File: src/rtl/alkc_seq.sv
// ALKC carry-flag sequencer for 32-step multiply / non-restoring divide.
// Optional feature macro: ALKC_SEQ_ABORT_EN (abort_h cancels a running sequence).
module alkc_seq (
  input  logic clk_h,
  input  logic reset_l,
  input  logic start_h,
  input  logic op_div_h,
  input  logic stall_l,
  input  logic alu_cout_h,
  input  logic alkc_load_h,
  input  logic alkc_data_h,
  input  logic abort_h,
  output logic alkc_flag_h,
  output logic carry_invert_h,
  output logic quo_bit_h,
  output logic busy_h,
  output logic done_h
);

  localparam logic [1:0] IDLE = 2'd0;
  localparam logic [1:0] STEP = 2'd1;
  localparam logic [1:0] FIX  = 2'd2;
  localparam logic [1:0] DONE = 2'd3;

  logic [1:0] state;
  logic [4:0] count;
  logic       div_op;
  logic       abort_act;

`ifdef ALKC_SEQ_ABORT_EN
  assign abort_act = abort_h && (state != IDLE);
`else
  logic unused_abort;
  assign unused_abort = abort_h;
  assign abort_act    = 1'b0;
`endif

  // Abort wins over stall so a frozen pipeline can still be cancelled.
  always_ff @(posedge clk_h or negedge reset_l) begin
    if (!reset_l) begin
      state          <= IDLE;
      count          <= 5'd0;
      div_op         <= 1'b0;
      alkc_flag_h    <= 1'b0;
      carry_invert_h <= 1'b0;
      quo_bit_h      <= 1'b0;
    end else if (abort_act) begin
      state          <= IDLE;
      count          <= 5'd0;
      alkc_flag_h    <= 1'b0;
      carry_invert_h <= 1'b0;
      quo_bit_h      <= 1'b0;
    end else if (stall_l) begin
      case (state)
        IDLE: begin
          if (start_h) begin
            state          <= STEP;
            count          <= 5'd31;
            div_op         <= op_div_h;
            alkc_flag_h    <= op_div_h;
            carry_invert_h <= op_div_h;
          end else if (alkc_load_h) begin
            alkc_flag_h <= alkc_data_h;
          end
        end
        STEP: begin
          alkc_flag_h    <= alu_cout_h;
          carry_invert_h <= div_op & alu_cout_h;
          quo_bit_h      <= div_op & alu_cout_h;
          // A negative final divide remainder needs one restore cycle.
          if (count == 5'd0)
            state <= (div_op && !alu_cout_h) ? FIX : DONE;
          else
            count <= count - 5'd1;
        end
        FIX: begin
          carry_invert_h <= 1'b0;
          alkc_flag_h    <= 1'b0;
          state          <= DONE;
        end
        default: state <= IDLE;
      endcase
    end
  end

  assign busy_h = (state == STEP) || (state == FIX);
  assign done_h = (state == DONE) && !abort_act;

endmodule

File: config.mk
export PLATFORM = ihp-sg13g2
export DESIGN_NAME = alkc_seq
export DESIGN_NICKNAME = d
export VERILOG_FILES = /design/src/rtl/alkc_seq.sv
export SDC_FILE = /design/constraint.sdc
export NUM_CORES = 1
export LEC_CHECK = 0
export BUFFER_PORTS_ARGS = -buffer_cell sg13g2_buf_2
export CAP_MARGIN = 25
export CORE_AREA = 18 18 81 84
export DETAILED_ROUTE_END_ITERATION = 8
export DIE_AREA = 0 0 99 102
export GPL_TIMING_DRIVEN = 0
export MAX_ROUTING_LAYER = Metal4
export PLACE_DENSITY_LB_ADDON = 0.08
export SYNTH_ARGS = -nofsm -noshare
export SYNTH_HDL_FRONTEND = slang
export SYNTH_SLANG_ARGS = --single-unit
File: constraint.sdc
create_clock -name clk_h -period 0.9 [get_ports clk_h]
set_input_delay 0.045 -clock clk_h [delete_from_list [all_inputs] [get_ports clk_h]]
set_output_delay 0.045 -clock clk_h [all_outputs]
set_load 0.05 [all_outputs]
# Yosys cells after proc, flatten, opt, wreduce, memory -nomap -nowiden
# Index checks and enable logic that the tools add are counted.
[totals] elab_cells=40 output_inout_bits=5 ff_bits=11 input_bits=9
[classes] n_eq_ne=7 n_reduce_logical=13 mux=12 n_addsub=1 bitwise=1
[ops] op="$reduce_and A3 Y1" count=4
[ops] op="$mux W5" count=2
[ops] op="$pmux W5 S2" count=1
[ops] op="$ne A2 B2 Y1 const B" count=3
[ops] op="$pmux W1 S3" count=2
[ops] op="$pmux W2 S3" count=1
[ops] op="$logic_not A5 Y1" count=1
[ops] op="$sub A5 B1 Y5 const B" count=1
[ops] op="$eq A2 B2 Y1 const B" count=2
[ops] op="$mux W1" count=4
[ops] op="$mux W2" count=2
[ops] op="$reduce_and A4 Y1" count=1
[ops] op="$ne A3 B3 Y1 const B" count=1
[ops] op="$reduce_bool A3 Y1" count=1
[ops] op="$eq A2 B1 Y1 const B" count=1
[ops] op="$logic_not A2 Y1" count=1
[ops] op="$reduce_and A2 Y1" count=1
[ops] op="$reduce_bool A2 Y1" count=1
[ops] op="$and A1 B1 Y1" count=1
[ops] op="$logic_and A1 B1 Y1" count=1
[ops] op="$logic_not A1 Y1" count=1
[ops] op="$logic_or A1 B1 Y1" count=1

# Depth between registers and ports, before layout
# Gate-level depths: netlist (run 1).
[depth] ltp_word=5 mapped_depth=4 depth_no_buf=4

# Least setup slack after synthesis (run 1)
# Ideal clock, no wire load.
[synth_timing] path_type="register to register" startpoint="register count[0]" endpoint="register state[0]" arrival_ns=0.712 path_stages_with_launch=5 t_required_ns=0.781 period_less_slack_ns=0.831 setup_slack_ns=0.069 setup_time_ns=0.119 n_path_buf=0 path_cell_list="dfrbpq_1 or4_1 nor4_2 o21ai_1 a21o_1"
[synth_via] elab_chain_cells=3
[synth_lines] item="start, declared" line_no="26" text="logic [4:0] count;"
[synth_lines] item="start signal, assigned" line_no="74" text="count <= count - 5'd1;"
[synth_lines] item="$logic_not A5 Y1" line_no="71" text="if (count == 5'd0)"
[synth_lines] item="$ne A2 B2 Y1 (no line)"
[synth_lines] item="$reduce_and A3 Y1 (no line)"
[synth_lines] item="end signal, assigned" line_no="72" text="state <= (div_op && !alu_cout_h) ? FIX : DONE;"
[synth_lines] item="end, declared" line_no="25" text="logic [1:0] state;"
# No other way between the ends.
# A chain may end at the register's enable or synchronous reset.

# Worst setup path in the final report (run 1)
[layout_timing] startpoint="register count[2]" endpoint="register count[0]"
[layout_via] elab_chain_cells=3
[layout_lines] item="$logic_not A5 Y1" line_no="71"
[layout_lines] item="$ne A2 B2 Y1 (no line)"
[layout_lines] item="$reduce_and A4 Y1 (no line)"
# No other way between the ends.

==> results of run 1 <==
-- sequential cells by signal (all words and copies together) (netlist names) --
signal and flops:
carry_invert_h 1, alkc_flag_h 1, div_op 1, count 5
quo_bit_h 1, state 2
-- metal layers --
layer | GRT usage, % | vias up | wire [um]
Metal3 | 5.76 | 18 | 1110
Metal4 | 0 | 0 | 130
Metal1 | - | 336 | -
Metal5 | - | - | 0
Metal2 | 8.84 | 285 | 1270
-- critical path: cells and delay by family, from the launching register on --
family | cells | cell delay (ps)
muxes | 1 | 120
and+or+nand+nor | 2 | 400
DFF | 1 | 210
AOI/OAI and AO/OA | 1 | 80
-- area by class of cell --
class	count	area (sq um)	share of cell area, %
multi-input cells	55	564	37.0
inverters	7	38.1	2.50
repair buffers	27	296	19.4
plain buffers	2	47.2	3.10
clock buffers	3	27.2	1.79
clock inverters	1	5.44	0.357
flip-flops and latches	11	546	35.8
-- what timing repair did --
item	4_1_cts	5_1_grt
setup endpoints to repair	10	12
resized for setup	10	12
hold endpoints to repair	0	0
setup buffers	7	5
pin swaps	1	3
hold buffers	0	0
-- placed cells by master, fill, tap and decap left out, drive strengths merged, types with 4 or more instances in the layout --
cell type,n
buf,32
dfrbpq,11
inv,8
nand2,7
nand2b,5
nor2,6
nor2b,4
o21ai,15
-- logic make-up after synthesis --
group	count (synthesis)
buffers and inverters	9
xor gates and xnor gates	1
muxes	2
DFF	11
AOI/OAI and AO/OA	21
and+or+nand+nor	31
-- through the flow --
| step | cells | setup slack, ps | hold slack, ps | TNS, ps |
|---|---|---|---|---|
| 2_1_floorplan | 75 | 68.9 | 142 | 0 |
| 3_3_place_gp | 87 | -31.6 | 273 | -86.5 |
| 3_5_place_dp | 90 | -36.4 | 252 | -73.6 |
| 4_1_cts | 101 | -29.6 | 62.8 | -37.8 |
| 5_1_grt | 106 | -95.8 | 45.2 | -364 |
| 6_report | 106 | -19.6 | 70.5 | -27.1 |
-- worst min path at each step --
stage             start                       to  slack, ps  cells after the start
2_1_floorplan   reset_l  alkc_flag_h$_DFFE_PN0P_        140                      0
3_3_place_gp   op_div_h       div_op$_DFFE_PN0P_        270                      2
3_5_place_dp    reset_l     state[0]$_DFFE_PN0P_        250                      1
4_1_cts         reset_l     state[0]$_DFFE_PN0P_         60                      1
5_1_grt         reset_l     state[0]$_DFFE_PN0P_         50                      1
6_report        reset_l     state[0]$_DFFE_PN0P_         70                      1
-- power groups by stage --
stage	Clock (uW)	Combinational, uW	Sequential (uW)
floorplan	0	345	1090
global placement	0	567	1040
detailed placement	0	572	1040
CTS	187	642	1020
global route	216	846	1040
finish	174	771	1020
==> flow_metrics.tcl, run 1 <==
set metrics [dict create \
    status "complete, but fails checks" \
    violations "setup timing" \
    ys_seq_elements 11 \
    grt_pass1_wl_um 3900 \
    drt_wl_total_um 2510 \
    dieArea_sq_um 10100 \
    synth_top_area_share_pct 47.1 \
    rrSetupSlack_ps -20 \
    io-pin-count 14 \
    first_pass_iters 4 \
    tightest_slew_ps 232 \
    switchingPower_uw 616 \
    rsz0062_at_grt "true" \
    p_per_area_nw_per_um2 1290 \
    max_cap_viol_count 0 \
    cp_slowest_cell "or4_1" \
    rows 17 \
    p_total_uw 1960 \
    r2r-start "count[2]$_DFFE_PN0P_" \
    finalWeightedCongestion 0.596 \
    synthesis.area_sq_um 1140 \
    io_buffer_count 12 \
    drv_fanout 0 \
    p_leak_uw 0.162 \
    grt_pass1_vias 645 \
    internal_power_uw 1350 \
    cts_buffers 3 \
    synth_compound_area_share_pct 18.7 \
    relSlewSlack_pct 90.8 \
    crit_path_max_incr_delay_ps 290 \
    worstPathCellList "or4_1 -> nor2_2 -> o21ai_1 -> mux2_1" \
    area_growth_pct 33.3 \
    clk_latency_ps 170 \
    ys_types 21 \
    drtIter0Drc 62 \
    hpwlAfterDp_um 1780 \
    peakVddDrop_mv 4.57 \
    synth_comb_area_leader "simple AND/OR/NAND/NOR gates" \
    cts.sinks 11 \
    startpoint_type "flop" \
    power.share.switching_pct 31.4 \
    htree_levels 1 \
    utilization_pct 38.0 \
    placed_cell_area_sq_um 1270 \
    core_area_sq_um 4010 \
    nets 116 \
    cts.path.max_buffers 2 \
    via_count 639 \
    post-route-period-util_pct 102 \
    layout-drive-gt1-share_pct 29.2 \
    p_clk_share_pct 8.9 \
    synth_top_area_cell "dfrbpq_1" \
    yosys_warnings 1 \
    taps 0 \
    clk_pin_slew_ps 70 \
    grt-ovfl-total 0 \
    antenna_found_initial 0 \
    end_kind "flop" \
    power_frac_comb_pct 39.3 \
    fp.dieW_um 99 \
    drc 0 \
    critPathLaunch "count[2]$_DFFE_PN0P_" \
    hold_violations 0 \
    final_area_sq_um 1520 \
    grt_usage_pct 4.94 \
    syn_area_per_cell_sq_um 15.2 \
    setup_viol 3 \
    ys_seq_area_share_pct 47.1 \
    critPathCapture "count[0]$_DFFE_PN0P_" \
    die_h_um 102 \
    fill_cells 272 \
    syn-instance-count 75 \
    min_period_ps 920 \
    vias_per_cell 6.03 \
    hold_class "input port to async pin" \
    crit_fanout 5 \
    root_buffer "buf_2" \
    synth_most_common_cell "o21ai_1" \
    ys.flop_type "dfrbpq_1" \
    wl_per_cell_um 23.7 \
    r2r_cells 4 \
    pwr-share-seq_pct 51.9 \
    synth_area_leaders "dfrbpq_1 47%, o21ai_1 12%, nand2_1 4.4%" \
    clock.fmax_mhz 1090 \
    critPathKind "flop to flop" \
    yosys.area_share.xor_xnor_pct 1.27 \
    fin_skew_ps 6.34 \
    syn_nets 84 \
    ant_nets 0 \
    tritoncts "done" \
    arrival_ps 970 \
    muxShareOfSynthArea_pct 3.17 \
    fin_ws_ps -19.6 \
    start_util_pct 28.5 \
    antennaDiodeCount 0 \
    synth-simple-area-share_pct 25.1 \
    crit_required_ps 950 \
    drv_slew 0 \
    synth_common_cells "15 x o21ai_1, 11 x dfrbpq_1, 7 x inv_1, 7 x nand2_1" \
    grt_max_degree 9 \
    r2r-end "count[0]$_DFFE_PN0P_" \
]
(Power assumes the default switching activity.)
==> inputs of run 2 (changes only) <==
--- a/config.mk
+++ b/config.mk
@@ -5,11 +5,12 @@
 export SDC_FILE = /design/constraint.sdc
 export NUM_CORES = 1
 export LEC_CHECK = 0
-export BUFFER_PORTS_ARGS = -buffer_cell sg13g2_buf_2
 export CAP_MARGIN = 25
 export CORE_AREA = 18 18 81 84
+export CTS_CLUSTER_SIZE = 7
 export DETAILED_ROUTE_END_ITERATION = 8
 export DIE_AREA = 0 0 99 102
+export DONT_BUFFER_PORTS = 1
 export GPL_TIMING_DRIVEN = 0
 export MAX_ROUTING_LAYER = Metal4
 export PLACE_DENSITY_LB_ADDON = 0.08
==> constraint.sdc (replaced) <==
create_clock -name clk_h -period 0.8 [get_ports clk_h]
set_input_delay 0.04 -clock clk_h [delete_from_list [all_inputs] [get_ports clk_h]]
set_output_delay 0.04 -clock clk_h [all_outputs]
set_load 0.05 [all_outputs]
==> flow_metrics.tcl, run 2 (synthesis gave the netlist of run 1 again) <==
set metrics [dict create \
    clock.fmax_mhz 1120 \
    htree_levels 1 \
    antennaDiodeCount 0 \
    drc 0 \
    root_buffer "buf_2" \
    fp.dieW_um 99 \
    cts.sinks 11 \
    vias_per_cell 5.88 \
    final_area_sq_um 1530 \
    area_growth_pct 33.5 \
    relSlewSlack_pct 82.1 \
    pwr-share-seq_pct 59.0 \
    start_util_pct 28.5 \
    clk_pin_slew_ps 70 \
    drv_slew 0 \
    fin_skew_ps 0.559 \
    r2r_cells 4 \
    finalWeightedCongestion 0.610 \
    grt_pass1_vias 649 \
    drt_wl_total_um 2510 \
    grt-ovfl-total 0 \
    grt_usage_pct 5.26 \
    end_kind "flop" \
    status "complete, but fails checks" \
    fin_ws_ps -96.8 \
    antenna_found_initial 0 \
    top_register "count" \
    layout-drive-gt1-share_pct 24.5 \
    setup_viol 12 \
    startpoint_type "flop" \
    internal_power_uw 1480 \
    min_period_ps 897 \
    hold_depth 2 \
    p_clk_share_pct 9.1 \
    hold_violations 0 \
    hpwlAfterDp_um 1680 \
    ant_nets 0 \
    die_h_um 102 \
    violations "setup timing" \
    p_per_area_nw_per_um2 1420 \
    via_count 600 \
    nets 112 \
    reg_top3 "count (5), state (2)" \
    tightest_slew_ps 448 \
    largest_reg_flops 5 \
    grt_pass1_wl_um 4100 \
    dpl.cell_count 77 \
    fin_cells 102 \
    post-route-period-util_pct 112 \
    peakVddDrop_mv 7.27 \
    rows 17 \
    core_area_sq_um 4010 \
    tritoncts "done" \
    dieArea_sq_um 10100 \
    whs_ps 6.34 \
    rsz0062_at_grt "true" \
    grt_max_degree 12 \
    layout_common_cells "15 x o21ai_1, 15 x buf_1, 8 x inv_1" \
    power.share.switching_pct 31.8 \
    cts_buffers 3 \
    p_leak_uw 0.163 \
    arrival_ps 960 \
    wl_per_cell_um 24.6 \
    drv_fanout 0 \
    cts.path.max_buffers 2 \
    drtIter0Drc 39 \
    first_pass_iters 4 \
    taps 0 \
    power_frac_comb_pct 31.9 \
    critPathKind "flop to flop" \
    crit_fanout 5 \
    max_cap_viol_count 0 \
    hold_class "input port to flop" \
    io_buffer_count 0 \
    crit_required_ps 860 \
    placed_cell_area_sq_um 1160 \
    switchingPower_uw 689 \
    clk_latency_ps 170 \
    io-pin-count 14 \
    tns_ps -627 \
]
## run 2: stage by stage
step	utilization, %	total power (uW)	worst slack (ps)
5_1_grt	38.1	2290	-161
6_report	38.1	2170	-96.8
2_1_floorplan	-	1620	-20.9
4_1_cts	38.2	2170	-147
3_5_place_dp	28.9	1750	-185
3_3_place_gp	28.6	1740	-132
## run 2: routing by layer
| metal | track usage (%) | wire length, um | up-vias |
|---|---|---|---|
| Metal5 | - | 0 | - |
| Metal4 | 0 | 73 | 0 |
| Metal2 | 9.12 | 1270 | 261 |
| Metal1 | - | - | 327 |
| Metal3 | 6.35 | 1170 | 12 |
## run 2: final timing paths
| kind | slack [ps] | to | startpoint |
|---|---|---|---|
| worst min-delay path | 6 | quo_bit_h$_DFFE_PN0P_ | alu_cout_h |
| max in group asynchronous | 80 | count[3]$_DFFE_PN0P_ | reset_l |
| worst max-delay path | -100 | state[0]$_DFFE_PN0P_ | count[0]$_DFFE_PN0P_ |
| worst min register to register | 310 | count[3]$_DFFE_PN0P_ | count[3]$_DFFE_PN0P_ |
| min in group asynchronous | 420 | state[0]$_DFFE_PN0P_ | reset_l |
| worst max register to register | -100 | state[0]$_DFFE_PN0P_ | count[0]$_DFFE_PN0P_ |
## run 2: cell type report
class / count / area [sq um]
fill: 266 / 2480
multi-input combinational: 55 / 582
sequential: 11 / 550
timing repair buffer: 23 / 276
buffer: 2 / 47.2
inverter: 7 / 38.1
clock buffer: 3 / 27.2
clock inverter: 1 / 5.44
## run 2: worst max-delay path, cell delays in order, from the launching register on
cell and delay, ps:
dfrbpq_2 210, or4_1 280, nor4_2 110, o21ai_1 80, a21o_1 110
## run 2: power groups by stage
stage	clock [uW]	sequential (uW)	combinational, uW
after floorplan	0	1230	388
after global placement	0	1290	456
after detailed placement	0	1290	462
after CTS	207	1270	688
after global routing	227	1300	763
final	198	1280	691
## run 2: what timing repair did
action / in CTS / in global routing
resized for setup: 24 / 12
endpoints found under the setup margin: 12 / 13
setup buffers: 15 / 7
pin swaps: 9 / 11
hold buffers: 2 / 0
endpoints found under the hold margin: 12 / 0
